`config.mk`:
```
export PLATFORM = ihp-sg13g2
export DESIGN_NAME = divider_unsigned
export DESIGN_NICKNAME = d
export VERILOG_FILES = /design/src/rtl/alu_div_pkg.sv /design/src/rtl/divider_step.sv /design/src/rtl/divider_unsigned.sv
export SDC_FILE = /design/constraint.sdc
export NUM_CORES = 1
export LEC_CHECK = 0
export ABC_AREA = 1
export ABC_CLOCK_PERIOD_IN_PS = 6400
export BUFFER_PORTS_ARGS = -buffer_cell sg13g2_buf_2
export CORE_MARGIN = 35
export CORE_UTILIZATION = 29
export CTS_CLUSTER_SIZE = 6
export DETAILED_ROUTE_END_ITERATION = 6
export GPL_TIMING_DRIVEN = 0
export PLACE_DENSITY = 0.57
export SLEW_MARGIN = 10
export SYNTH_ARGS = -nofsm -noshare
export SYNTH_HDL_FRONTEND = slang
export SYNTH_SLANG_ARGS = --single-unit
```
`constraint.sdc`:
```
create_clock -name clk -period 6.4 [get_ports clk]
set_clock_uncertainty 0.2 [all_clocks]
set_input_delay 0.32 -clock clk [delete_from_list [all_inputs] [get_ports clk]]
set_output_delay 0.32 -clock clk [all_outputs]
set_load 0.005 [all_outputs]
```
`src/rtl/alu_div_pkg.sv`:
```
// Shared definitions for the unsigned divider: FSM states, counter sizing
// and the quotient returned on a divide by zero.
package alu_div_pkg;

    typedef enum logic [1:0] {
        IDLE = 2'd0,
        CALC = 2'd1,
        DONE = 2'd2
    } div_state_e;

    localparam int DIV_WIDTH_DEFAULT = 24;
    localparam int DIV_WIDTH_MAX     = 64;

    // Sliced down to the instance width by the divider.
    localparam logic [DIV_WIDTH_MAX-1:0] DIV0_QUOT = '1;

    function automatic int div_cnt_width(input int width);
        return $clog2(width + 1);
    endfunction

endpackage

```
`src/rtl/divider_step.sv`:
```
// One restoring-division step: shift in the next dividend bit, then
// subtract the divisor if it fits.
module divider_step #(
    parameter int WIDTH = 24
) (
    input  logic [WIDTH-1:0] rem,
    input  logic             dividend_msb,
    input  logic [WIDTH-1:0] divisor,
    output logic [WIDTH-1:0] next_rem,
    output logic             q_bit
);

    logic [WIDTH:0] p;
    logic [WIDTH:0] diff;

    // Full-width partial remainder keeps the WIDTH+1 bit compare exact even
    // when the divisor has its top bit set.  With rem < divisor on entry,
    // a borrow out of the subtract is exactly "p < divisor".
    always_comb begin
        p        = {rem, dividend_msb};
        diff     = p - {1'b0, divisor};
        q_bit    = ~diff[WIDTH];
        next_rem = q_bit ? diff[WIDTH-1:0] : p[WIDTH-1:0];
    end

endmodule

```
`src/rtl/divider_unsigned.sv`:
```
// Sequential radix-2 restoring unsigned divider, one quotient bit per clock.
// Optional build macro DIVIDER_EARLY_OUT_EN: finish in one cycle when rs1 < rs2.
//
// state | meaning
// ------+---------------------------------------------------------------
// IDLE  | waiting for start
// CALC  | iterating (or one-cycle finish for divide-by-zero / early out)
// DONE  | valid pulse; start here begins the next operation immediately
module divider_unsigned
    import alu_div_pkg::*;
#(
    parameter int WIDTH = DIV_WIDTH_DEFAULT
) (
    input  logic             clk,
    input  logic             rst,
    input  logic [WIDTH-1:0] rs1,
    input  logic [WIDTH-1:0] rs2,
    input  logic             start,
    output logic [WIDTH-1:0] result,
    output logic [WIDTH-1:0] remainder,
    output logic             valid,
    output logic             busy,
    output logic             div_by_zero
);

    localparam int               CW         = div_cnt_width(WIDTH);
    localparam logic [CW-1:0]    LAST_STEP  = CW'(WIDTH - 1);
    localparam logic [WIDTH-1:0] QUOT_DIV0  = DIV0_QUOT[WIDTH-1:0];

    div_state_e       state;
    div_state_e       state_nxt;

    logic [WIDTH-1:0] dvd;
    logic [WIDTH-1:0] dvs;
    logic [WIDTH-1:0] rem;
    logic [WIDTH-1:0] quo;
    logic [CW-1:0]    count;
    logic             dz_q;
    logic             early_q;
    logic             early_det;
    logic [WIDTH-1:0] result_q;
    logic [WIDTH-1:0] remainder_q;

    logic [WIDTH-1:0] step_rem;
    logic             step_q;
    logic             accept;
    logic             short_op;
    logic             finish_calc;

    divider_step #(.WIDTH(WIDTH)) u_step (
        .rem          (rem),
        .dividend_msb (dvd[WIDTH-1]),
        .divisor      (dvs),
        .next_rem     (step_rem),
        .q_bit        (step_q)
    );

`ifdef DIVIDER_EARLY_OUT_EN
    assign early_det = (rs2 != '0) && (rs1 < rs2);
`else
    assign early_det = 1'b0;
`endif

    assign accept      = start && (state != CALC);
    assign short_op    = dz_q || early_q;
    assign finish_calc = (state == CALC) && (short_op || (count == LAST_STEP));

    always_ff @(posedge clk or posedge rst) begin
        if (rst) begin
            state <= IDLE;
        end else begin
            state <= state_nxt;
        end
    end

    always_comb begin
        state_nxt = state;
        case (state)
            IDLE, DONE: state_nxt = start ? CALC : IDLE;
            CALC:       if (finish_calc) state_nxt = DONE;
            default:    state_nxt = IDLE;
        endcase
    end

    always_comb begin
        busy        = 1'b0;
        valid       = 1'b0;
        div_by_zero = 1'b0;
        case (state)
            CALC: busy = 1'b1;
            DONE: begin
                valid       = 1'b1;
                div_by_zero = dz_q;
            end
            default: ;
        endcase
    end

    // Datapath: operands are captured only on an accepted start, so start
    // held high through CALC cannot disturb an operation in flight.
    always_ff @(posedge clk or posedge rst) begin
        if (rst) begin
            dvd         <= '0;
            dvs         <= '0;
            rem         <= '0;
            quo         <= '0;
            count       <= '0;
            dz_q        <= 1'b0;
            early_q     <= 1'b0;
            result_q    <= '0;
            remainder_q <= '0;
        end else if (accept) begin
            dvd     <= rs1;
            dvs     <= rs2;
            rem     <= '0;
            quo     <= '0;
            count   <= '0;
            dz_q    <= (rs2 == '0);
            early_q <= early_det;
        end else if (state == CALC) begin
            if (dz_q) begin
                result_q    <= QUOT_DIV0;
                remainder_q <= dvd;
            end else if (early_q) begin
                result_q    <= '0;
                remainder_q <= dvd;
            end else begin
                rem   <= step_rem;
                dvd   <= {dvd[WIDTH-2:0], 1'b0};
                quo   <= {quo[WIDTH-2:0], step_q};
                count <= count + CW'(1);
                if (count == LAST_STEP) begin
                    result_q    <= {quo[WIDTH-2:0], step_q};
                    remainder_q <= step_rem;
                end
            end
        end
    end

    assign result    = result_q;
    assign remainder = remainder_q;

endmodule

```
# Word-level counts from Yosys, hierarchy flattened

Cells that the tools add are included.

Bits in registers: 151
Input bits: 51
Output and inout port bits: 51

Add/sub/neg operators: 2
Equal/unequal tests: 6
Multiplexer cells: 23
Bitwise operators: 2
Reduce and logical (&&, ||, !) cells: 10

Operators with widths:

| operator                                                               | count |
|---|---|
| 24-bit 2-to-1 mux                                                      | 11 |
| 23-bit 2-to-1 mux                                                      | 3 |
| 25-bit by 24-bit subtractor with 25-bit output                         | 1 |
| 24-bit zero test                                                       | 1 |
| 5-bit 2-to-1 mux                                                       | 3 |
| 5-bit by 1-bit adder with 5-bit output (second input constant)         | 1 |
| 5-bit equality test (second input constant)                            | 1 |
| 1-bit 2-to-1 mux                                                       | 4 |
| 2-bit by 1-bit != test with 1-bit output (second input constant)       | 2 |
| 2-bit one-hot mux with 2 select lines                                  | 1 |
| 2-bit nonzero test                                                     | 2 |
| 3-bit AND reduction                                                    | 1 |
| 2-bit by 1-bit equality test with 1-bit output (second input constant) | 1 |
| 2-bit equality test (second input constant)                            | 1 |
| 1-bit logical AND                                                      | 2 |
| 2-bit zero test                                                        | 1 |
| 2-bit 2-to-1 mux                                                       | 1 |
| 2-bit != test (second input constant)                                  | 1 |
| 1-bit inverter                                                         | 2 |
| 2-bit AND reduction                                                    | 1 |
| 2-bit OR reduction                                                     | 1 |
| 1-bit logical OR                                                       | 1 |

# Logic depth before layout (Yosys ltp)

Gate-level depths: netlist (run 1).

Word-level depth: 5
Depth in mapped cells: 34
Depth with buffers taken out: 32

# Cells and area by module

From an unflattened synthesis (run 1), not the netlist that was laid out.

Cells, all modules: 1042
Area total of the unflattened synthesis: 14979.4 um^2

Modules (own cells, without submodules):

| module           | times used | cells each | area an instance (um^2) | sequential area each (um^2) |
|---|---|---|---|---|
| divider_unsigned | 1          | 771        | 12506.6                 | 7397.3 |
| divider_step     | 1          | 271        | 2472.8                  | 0.0 |

# Worst setup path before layout (run 1)

No wires, ideal clock.

Path type: register -> register
From: reg dvs[0]
To: reg remainder_q[2], in the netlist remainder[2]
Setup time: 0.118 ns
Data arrival time: 2.233 ns
Data required time: 6.082 ns
Setup slack: 3.849 ns
Stages on the path, launching flop included: 33
Buffers on the path: 2
Clock period less this slack: 2.551 ns
Cell sequence: dfrbpq_1 -> inv_4 -> nor2_2 -> o21ai_1 -> nand2_2 -> nand2_2 -> nand2_2 -> nand3_1 -> nand3_1 -> nand2_2 -> nand2_2 -> nand2_2 -> nand3_1 -> nand2_2 -> nand3_1 -> nand2_2 -> nand3_1 -> nand2_2 -> nand3_1 -> nand2_2 -> nand2_2 -> nand2_2 -> nand2_2 -> nand2_2 -> nand3_1 -> nand3_1 -> nand2_2 -> buf_16 -> buf_16 -> o21ai_1 -> nand2_2 -> nand2_2 -> nand2_2

Word-level cells in the longest chain between the ends: 4

Ends and longest elaborated chain:

| element                                        | line                    | source |
|---|---|---|
| from (decl)                                    | divider_unsigned.sv:34  | `logic [WIDTH-1:0] dvs;` |
| from (signal assigned)                         | divider_unsigned.sv:114 | `dvs <= rs2;` |
| 25-bit by 24-bit subtractor with 25-bit output | divider_step.sv:21      | `diff = p - {1'b0, divisor};` |
| 24-bit 2-to-1 mux                              | divider_step.sv:23      | `next_rem = q_bit ? diff[WIDTH-1:0] : p[WIDTH-1:0];` |
| 24-bit 2-to-1 mux                              | divider_unsigned.sv:132 | `if (count == LAST_STEP) begin` |
| 24-bit 2-to-1 mux                              | divider_unsigned.sv:121 | `if (dz_q) begin` |
| to (signal assigned)                           | divider_unsigned.sv:123 | `remainder_q <= dvd;` |
| to (signal assigned)                           | divider_unsigned.sv:126 | `remainder_q <= dvd;` |
| to (signal assigned)                           | divider_unsigned.sv:134 | `remainder_q <= step_rem;` |
| to (decl)                                      | divider_unsigned.sv:42  | `logic [WIDTH-1:0] remainder_q;` |

No other way between the ends. The select of a mux whose other input is x is not followed.
A chain may end at the register's enable or synchronous reset.

# Worst setup path in the final report (run 1)

From: reg dvs[0]
To: reg remainder_q[8], in the netlist remainder[8]

The elaborated chain is that of the path after synthesis.

==> reports/results.ini, run 1 <==
[power_and_ir_drop]
p_seq_frac=0.400
p_sw_mw=1.618
p_sw_frac=0.3157
powerDensity_mw_per_mm2=282.5
combPwrFrac=0.388
ir_drop_v=0.02336
leakagePower_nw=2024
internal-power_mw=3.504
clock_power_share=0.212

[global_routing]
grt.overflow.total=0
grt_start_max_net_pins=17
grt_pass1_wl_mm=53.61
grtUsagemetal2=0.1304
grt_pass1_vias=7572
grtUsagemetal4=0.001291
antenna_found_initial=0
grt_busiest_layer=Metal2
groute.usage.overall=0.05531
use_metal3=0.09313

[routing]
ant_nets=0
viasPerCell=5.776
vias=6926
wl_per_cell_um=30.09
finalWirelength_mm=36.07
initialDrtViolationCount=244
drc=0
drt_pass1_iterations=4

[logic_synthesis]
synth.avg_cell_area_sq_um=15.57
yosysUniqueCellTypes=29
yosys.area.top_type=dfrbpq_1
synth_area_leaders=dfrbpq_1, o21ai_1, nand2_1
syn-num-nets=975
synth_top_area_share=0.5144
synthCells=924
synth-warning-count=1
netlist_area_sq_mm=0.01438
yosysSeqAreaShare=0.5144
synth-main-ff-cell=dfrbpq_1
synth_seq_cells=151

[sta]
relSlewSlack=0.8680
fmax_mhz=304.1
setup_tns_ns=0
drv_slew=0
hold_violations=0
fin_crit_ns=3.289
rsz0062_at_grt=false
hold_ws_ns=0.08817
fin_crit_sh=0.5138
worst_pin_slew_ns=0.3311
setup_viol=0
drv_fanout=1

[min_path]
hp-start=quo[4]
hold_path_class=flip-flop to flip-flop

[worst_setup_path]
crit_required_ns=6.45
arrival_ns=3.34
path_class=flip-flop to flip-flop
critPathLaunchType=flip-flop
crit_start=dvs[0]
crit_top_cell=nand2_2
reg2reg_from=dvs[0]
worstPathMaxFanout=8
end_kind=flip-flop
slowest_stage=buf_1
cpPeakStageDelay_ns=0.25

[clock_network]
clock_latency_ns=0.37
cts_resized=0
cts_max_level=5
cts.clk_slew.worst_paths_ns=0.03
cts_inserted_buffers=49
cts_root_buf=buf_8
clock_path_buffers=3
cts_tree=built
clock-sinks=151

[finish]
finish.instance_area_sq_mm=0.01814
diodes=0
final_common_cell=nand2_1
syn_to_final_growth_pct=26.11
fin_nets=1243
drive_above_1_share=0.2185
mostFrequentLayoutCells=nand2_1, o21ai_1, dfrbpq_1

[placement]
io_buffers=101
hpwl_mm=28.56
dpl_cell_area_sq_mm=0.01579
gp_congestion=0.5056

[die]
initial_utilization=0.2952
die_w_um=292.7
coreArea_sq_mm=0.04872
dieArea_sq_mm=0.08567
core.rowCount=58
nWellTaps=0
io_pins=102
die_h_um=292.7

[run_status]
status=finished with violations
violations=fanout limit

[flow_run]
max_cap_viol_count=0

area by class of cell:
class                           count  area (sq um)
Buffer                             50         716.7
Clock buffer                       49          1504
Clock inverter                      9         48.99
Fill cell                        3165         30590
Inverter                          120         662.3
Multi-Input combinational cell    603          5607
Sequential cell                   151          7397
Timing Repair Buffer              217          2203
logic make-up after synthesis:
family / synth area share
and+or+nand+nor: 0.2026
AOI/OAI and AO/OA: 0.1505
buffers and inverters: 0.09588
DFF: 0.5144
xor gates and xnor gates: 0.02523
muxes: 0.01135
final timing paths:
kind	end	slack [ns]	cells after the start
min	quo[4]	0.09	2
min in group asynchronous	result[12]	0.30	4
max in group asynchronous	dvs[10]	5.01	6
min reg2reg	quo[4]	0.09	2
max	remainder[8]	3.11	35
max reg2reg	remainder[8]	3.11	35
timing repair:
item / in CTS / in global routing
setup buffers: 0 / 0
endpoints found under the hold margin: 50 / 0
hold buffers: 49 / 0
endpoints found under the setup margin: 0 / 0
state kept, by name (all words and copies together), names as in the netlist:
signal	count
result	24
dvd	24
count	5
remainder	24
dvs	24
rem	24
state	2
dz_q	1
quo	23
synth_stat cells (all sizes together), types with 4 or more instances:
cell type / number
a22oi: 36
dfrbpq: 151
inv: 120
xnor2: 19
nor2b: 9
nand2b: 23
mux2: 9
nand2: 245
nor4: 5
nor3: 4
nor2: 29
a21oi: 42
buf: 49
o21ai: 152
nand3: 20
xor2: 6
metal layers:
layer,up-vias,routed length (um)
Metal5,-,2
Metal4,2,779
Metal3,83,16650
Metal2,3181,18640
Metal1,3660,-
worst max-delay path: cells and delay by family (launching register included):
kind / cells / cell delay, ns
flip-flops: 1 / 0.19
AO/OA/AOI/OAI: 2 / 0.28
buffers and inverters: 4 / 0.44
AND/OR/NAND/NOR: 29 / 2.05
power groups by stage:
stage / Clock, mW / Sequential [mW] / Combinational, mW
after floorplan: 0 / 2.04 / 1.44
after global placement: 0 / 2.07 / 1.91
after detailed placement: 0 / 2.06 / 1.98
after CTS: 1.09 / 2.05 / 2.01
after global routing: 1.14 / 2.08 / 2.24
final: 1.09 / 2.05 / 1.99
per-stage QoR:
step,worst slack [ns],total power [mW],cells,utilization
after floorplan,3.099,3.480,924,-
after global placement,1.835,3.982,1025,0.3140
after detailed placement,3.131,4.035,1092,0.3240
after CTS,3.111,5.152,1199,0.3723
after global routing,2.790,5.455,1199,0.3723
final,3.111,5.124,1199,0.3723
Note: power is estimated with default switching activity, not from simulation.
==> run 2: changes to the inputs <==
--- a/config.mk
+++ b/config.mk
@@ -5,15 +5,15 @@
 export SDC_FILE = /design/constraint.sdc
 export NUM_CORES = 1
 export LEC_CHECK = 0
-export ABC_AREA = 1
-export ABC_CLOCK_PERIOD_IN_PS = 6400
+export ABC_AREA = 0
+export ABC_CLOCK_PERIOD_IN_PS = 2900
 export BUFFER_PORTS_ARGS = -buffer_cell sg13g2_buf_2
 export CORE_MARGIN = 35
 export CORE_UTILIZATION = 29
 export CTS_CLUSTER_SIZE = 6
 export DETAILED_ROUTE_END_ITERATION = 6
 export GPL_TIMING_DRIVEN = 0
-export PLACE_DENSITY = 0.57
+export PLACE_DENSITY = 0.59
 export SLEW_MARGIN = 10
 export SYNTH_ARGS = -nofsm -noshare
 export SYNTH_HDL_FRONTEND = slang
==> constraint.sdc (replaced) <==
create_clock -name clk -period 2.9 [get_ports clk]
set_clock_uncertainty 0.2 [all_clocks]
set_input_delay 0.145 -clock clk [delete_from_list [all_inputs] [get_ports clk]]
set_output_delay 0.145 -clock clk [all_outputs]
set_load 0.005 [all_outputs]
==> run 2 against run 1 <==
The run still ends with fanout limit unresolved. First-iteration DRC count is 38% higher. Non-clock buffer count increased by 21. Register-to-register slack got worse by 3.0 ns.
==> reports/results.ini, run 2 <==
[min_path]
hp-start=quo[22]
min_to=result[23]
min_path_cells=2
hold_path_class=flip-flop to flip-flop

[clock_network]
cts_tree=built
cts_root_buf=buf_8
cts_max_level=5
cts.clk_slew.worst_paths_ns=0.03
cts_inserted_buffers=49
clock_latency_ns=0.37
clock-sinks=151
clock_path_buffers=3

[logic_synthesis]
synth-warning-count=1
yosysSeqAreaShare=0.5242
synth.avg_cell_area_sq_um=16.09
yosys.area.top_type=dfrbpq_1
synth_compound_area_frac=0.1540
synthCells=877
synth_seq_cells=151
synth_common_cells=dfrbpq_1, nand2_1, o21ai_1
synthMuxAreaShare=0.04243
netlist_area_sq_mm=0.01411
synth_top_area_share=0.5242
synth_simple_gate_area_frac=0.1672
yosys.cell_count.top_type=dfrbpq_1
synth_area_leaders=dfrbpq_1, o21ai_1, nand2_1
yosysUniqueCellTypes=30
synthXorXnorAreaFrac=0.04423
synth_comb_area_leader=simple AND/OR/NAND/NOR gates
syn-num-nets=928
synth-main-ff-cell=dfrbpq_1

[sta]
setup_viol=0
setup_ws_ns=0.1597
fin_crit_ns=2.740
fmax_mhz=364.9
drv_fanout=1
worst_pin_slew_ns=0.4542
hold_violations=0
relSlewSlack=0.8188
fin_crit_sh=0.9449
drv_slew=0

[routing]
wl_per_cell_um=32.05
finalWirelength_mm=37.50
initialDrtViolationCount=337
drt_pass1_iterations=4
viasPerCell=6.111
vias=7150
ant_nets=0
drc=0

[worst_setup_path]
cpPeakStageDelay_ns=0.21
r2r_slack_ns=0.16
slowest_stage=dfrbpq_2
crit_top_cell=o21ai_1
reg2reg_from=dvd[23]
path_delay_family=compound AO/OA/AOI/OAI gates
cp_num_buf_inv=4
end_kind=flip-flop
cp_cell_sequence=nand3b_1 > buf_2 > nand2_1 > o21ai_1 > nand4_1 > a221oi_1 > buf_4 > o21ai_1 > and4_2 > a21o_1 > xor2_1 > buf_2 > buf_8 > nor2_1 > xnor2_1 > o21ai_1 > mux2_1
critPathLaunchType=flip-flop
rr_worst_depth=17
path_class=flip-flop to flip-flop
crit_required_ns=2.95
reg2reg_to=remainder[8]
worstPathMaxFanout=8
arrival_ns=2.79

[die]
nWellTaps=0
dieArea_sq_mm=0.08445
core.rowCount=57
coreArea_sq_mm=0.04747
initial_utilization=0.2973
io_pins=102
die_w_um=290.6
die_h_um=290.6

[global_routing]
antenna_found_initial=0
grt_pass1_wl_mm=54.65
grt.overflow.total=0
groute.usage.overall=0.05701
grt_start_max_net_pins=17
grt_pass1_vias=7224

[finish]
drive_above_1_share=0.1470
diodes=0
syn_to_final_growth_pct=27.95
mostFrequentLayoutCells=dfrbpq_1, buf_1, nand2_1
fin_nets=1214
nFillCells=3024
final_common_cell=dfrbpq_1
finish.utilization=0.3804

[power_and_ir_drop]
ir_drop_v=0.008231
power.total_mw=10.93
powerDensity_mw_per_mm2=605.5
leakagePower_nw=1944

[run_status]
status=finished with violations
violations=fanout limit

[flow_run]
max_cap_viol_count=0

[placement]
io_buffers=101
gp_congestion=0.5077
hpwl_mm=29.79
dp_slack_ns=-0.1076

run 2: cell type report:
| cell class | count | area, sq um | share of cell area |
|---|---|---|---|
| sequential | 151 | 7399 | 0.4098 |
| inverter | 98 | 535.2 | 0.02964 |
| buffer | 53 | 424.6 | 0.02351 |
| clock buffer | 49 | 1504 | 0.08330 |
| timing repair buffer | 235 | 2380 | 0.1318 |
| clock inverter | 9 | 48.99 | 0.002713 |
| multi-input combinational | 575 | 5764 | 0.3192 |
run 2: routing by layer:
layer / up-vias / wire, um / global-route usage
Metal1: 3659 / - / -
Metal2: 3353 / 19820 / 0.1414
Metal3: 138 / 16580 / 0.09000
Metal4: 0 / 1094 / 0.001743
Metal5: - / 0 / 0
run 2: power by group:
group	internal, mW	total (mW)	switching (mW)
Combinational	1.81	4.05	2.25
Sequential	4.06	4.48	0.420
Clock	1.64	2.40	0.759
Total	7.51	10.9	3.42
run 2: how the worst max path moves through the flow:
stage             from             to  slack (ns)  depth (start not counted)
5_1_grt         rem[5]   remainder[8]      -0.004                         17
3_3_place_gp   dvd[23]  remainder[20]        0.06                         16
2_1_floorplan   rem[4]   remainder[9]        0.63                         15
3_5_place_dp   dvd[23]   remainder[8]       -0.11                         16
6_report       dvd[23]   remainder[8]        0.16                         17
4_1_cts        dvd[23]   remainder[8]       0.005                         17
run 2: logic make-up (layout without fill, tap and decap cells):
| group | after synthesis | count (layout) |
|---|---|---|
| DFF | 151 | 151 |
| AOI/OAI and AO/OA | 220 | 220 |
| muxes | 33 | 33 |
| and+or+nand+nor | 279 | 279 |
| xor gates and xnor gates | 43 | 43 |
| buffers and inverters | 151 | 444 |
run 2: through the flow:
| stage | hold slack (ns) | setup TNS, ns | instances | area (sq um) |
|---|---|---|---|---|
| 6_report | 0.08849 | 0 | 1170 | 18060 |
| 5_1_grt | 0.1051 | -0.003897 | 1170 | 18060 |
| 4_1_cts | 0.08865 | 0 | 1159 | 17940 |
| 3_5_place_dp | 0.07882 | -0.6942 | 1046 | 15520 |
| 3_3_place_gp | 0.07351 | 0 | 978 | 15030 |
| 2_1_floorplan | 0.04057 | 0 | 877 | 14110 |
run 2: worst reg2reg max path: cells and delay by family (launching register included):
| kind | cells | stage delay [ns] |
|---|---|---|
| DFF | 1 | 0.21 |
| buffers and inverters | 4 | 0.47 |
| AOI/OAI and AO/OA | 5 | 0.80 |
| muxes | 1 | 0.14 |
| xor gates and xnor gates | 2 | 0.25 |
| and+or+nand+nor | 5 | 0.56 |
run 2: what timing repair did:
item                                    4_1_cts  5_1_grt
endpoints found under the setup margin       13       39
pin swaps                                     4       10
endpoints found under the hold margin        53        0
gates resized for setup                       2        7
setup buffers                                 5       11
hold buffers                                 50        0
==> run 3: changes to the inputs <==
--- a/config.mk
+++ b/config.mk
@@ -13,8 +13,9 @@
 export CTS_CLUSTER_SIZE = 6
 export DETAILED_ROUTE_END_ITERATION = 6
 export GPL_TIMING_DRIVEN = 0
-export PLACE_DENSITY = 0.59
+export PLACE_DENSITY = 0.58
 export SLEW_MARGIN = 10
 export SYNTH_ARGS = -nofsm -noshare
 export SYNTH_HDL_FRONTEND = slang
+export SYNTH_HIERARCHICAL = 1
 export SYNTH_SLANG_ARGS = --single-unit
==> run 3 against run 2 <==
The run still ends with fanout limit unresolved. Largest power group is now combinational cells. Sequential share of layout area is 3.2 points lower. Critical path type unchanged. First-iteration DRC count is 33% higher. Total power increased by 16%.
==> reports/results.ini, run 3 <==
[run_status]
status=finished with violations
violations=fanout limit

[clock_network]
cts_root_buf=buf_8
clock-sinks=151
cts.clk_slew.worst_paths_ns=0.03
cts_max_level=5
clock_latency_ns=0.38
cts_tree=built
clock_path_buffers=3
cts_inserted_buffers=49

[logic_synthesis]
yosysUniqueCellTypes=38
synth_common_cells=dfrbpq_1, mux2_1, inv_1
yosysSeqAreaShare=0.4731
syn-num-nets=940
yosys.cell_count.top_type=dfrbpq_1
synth-warning-count=4
synth_seq_cells=151
synth_top_area_share=0.4731
synth.avg_cell_area_sq_um=17.59
synth-main-ff-cell=dfrbpq_1
yosys.area.top_type=dfrbpq_1
synth_area_leaders=dfrbpq_1, mux2_1, nand2_1
netlist_area_sq_mm=0.01564
synthCells=889

[sta]
drv_slew=0
worst_pin_slew_ns=0.3802
fin_crit_ns=2.760
fin_crit_sh=0.9517
setup_ws_ns=0.1400
relSlewSlack=0.8484
setup_tns_ns=0
setup_viol=0
rsz0062_at_grt=false
hold_violations=0
drv_fanout=1
fmax_mhz=362.3

[worst_setup_path]
crit_required_ns=2.95
path_class=flip-flop to flip-flop
arrival_ns=2.81
reg2reg_to=remainder[6]
critPathLaunchType=flip-flop
reg2reg_from=rem[4]
r2r_slack_ns=0.14
end_kind=flip-flop
rr_worst_depth=17
worstPathMaxFanout=8

[min_path]
hp-start=quo[7]
min_to=quo[7]
hold_path_class=flip-flop to flip-flop
min_path_cells=2

[global_routing]
grt_start_max_net_pins=17
grt_pass1_vias=7443
grt.overflow.total=0
grtUsagemetal2=0.1220
grtUsagemetal4=0.0005139
grt_pass1_wl_mm=55.71
grt_busiest_layer=Metal2
antenna_found_initial=0
use_metal3=0.09828
groute.usage.overall=0.05469

[die]
nWellTaps=0
dieArea_sq_mm=0.09134
initial_utilization=0.2974
die_h_um=302.2
coreArea_sq_mm=0.05258
die_w_um=302.2
core.rowCount=60
io_pins=102

[placement]
hpwl_mm=29.94
dp_slack_ns=-0.2058
gp_congestion=0.5073
io_buffers=101

[finish]
syn_to_final_growth_pct=25.28
finish.utilization=0.3726
diodes=0
drive_above_1_share=0.1888
mostFrequentLayoutCells=dfrbpq_1, mux2_1, buf_2
fin_nets=1220
final_common_cell=dfrbpq_1

[power_and_ir_drop]
ir_drop_v=0.01258
leakagePower_nw=2199
powerDensity_mw_per_mm2=646.6

[routing]
wl_per_cell_um=32.48
ant_nets=0
vias=7131
drc=0
finalWirelength_mm=38.19
initialDrtViolationCount=447
drt_pass1_iterations=5
viasPerCell=6.064

[flow_run]
max_cap_viol_count=0

run 3: cell type report:
class | instances | area, sq um
Buffer | 52 | 751.2
Clock buffer | 49 | 1504
Clock inverter | 9 | 48.99
Fill cell | 3294 | 32990
Inverter | 108 | 595.1
Multi-Input combinational cell | 578 | 6938
Sequential cell | 151 | 7405
Timing Repair Buffer | 229 | 2350
run 3: power by group:
group | internal, mW | total [mW] | switching (mW)
clock network | 1.64 | 2.40 | 0.750
registers | 4.23 | 4.71 | 0.480
logic | 2.97 | 5.56 | 2.60
total | 8.84 | 12.7 | 3.83
run 3: cell families after synthesis:
group           count (synthesis)  share of synthesized area
simple gates                  262                     0.1490
buf+inv                       160                    0.08586
flops                         151                     0.4731
mux                           144                     0.1675
compound gates                126                    0.08185
xor+xnor                       46                    0.04270
run 3: metrics by stage:
step	hold WS, ns	power [mW]	area, sq um	std cells
detailed placement	0.07641	10.03	17000	1051
global placement	0.07202	9.854	16560	990
finish	0.08051	12.67	19590	1176
global route	0.09334	13.45	19590	1176
CTS	0.07365	12.55	19410	1162
floorplan	0.04436	8.663	15640	889
run 3: worst max path at each step:
| stage | slack [ns] | cells after the start | start | endpoint |
|---|---|---|---|---|
| global route | 0.005 | 16 | dvd[23] | remainder[6] |
| detailed placement | -0.21 | 16 | dvs[8] | remainder[6] |
| finish | 0.14 | 17 | rem[4] | remainder[6] |
| CTS | 0.02 | 17 | dvs[10] | remainder[7] |
| floorplan | 0.45 | 16 | rem[13] | remainder[22] |
| global placement | 0.13 | 15 | dvs[8] | remainder[8] |
run 3: timing repair:
action / CTS / global route
hold buffers: 51 / 0
setup buffers: 2 / 14
endpoints found under the setup margin: 32 / 32
hold endpoints to repair: 55 / 0
gates resized for setup: 3 / 14
gates cloned: 0 / 0
pin swaps: 3 / 12
run 3: critical path: stages, from the launching register on:
cell and delay [ns]:
dfrbpq_1 0.22, nor2b_1 0.12, a21o_1 0.13, a221oi_1 0.21, o21ai_1 0.09, buf_2 0.10, or4_2 0.26, and4_2 0.13
a21oi_2 0.11, nor4_2 0.07, or4_1 0.23, buf_8 0.10, buf_16 0.07, buf_8 0.09, mux2_1 0.14, xnor2_1 0.13
mux2_1 0.14, mux2_1 0.11
run 3: per-layer routing:
metal	part of all wire	up-vias	routed length, um
Metal5	0.0029	-	111
Metal4	0.023	4	872
Metal3	0.49	135	18780
Metal2	0.48	3288	18430
Metal1	-	3704	-
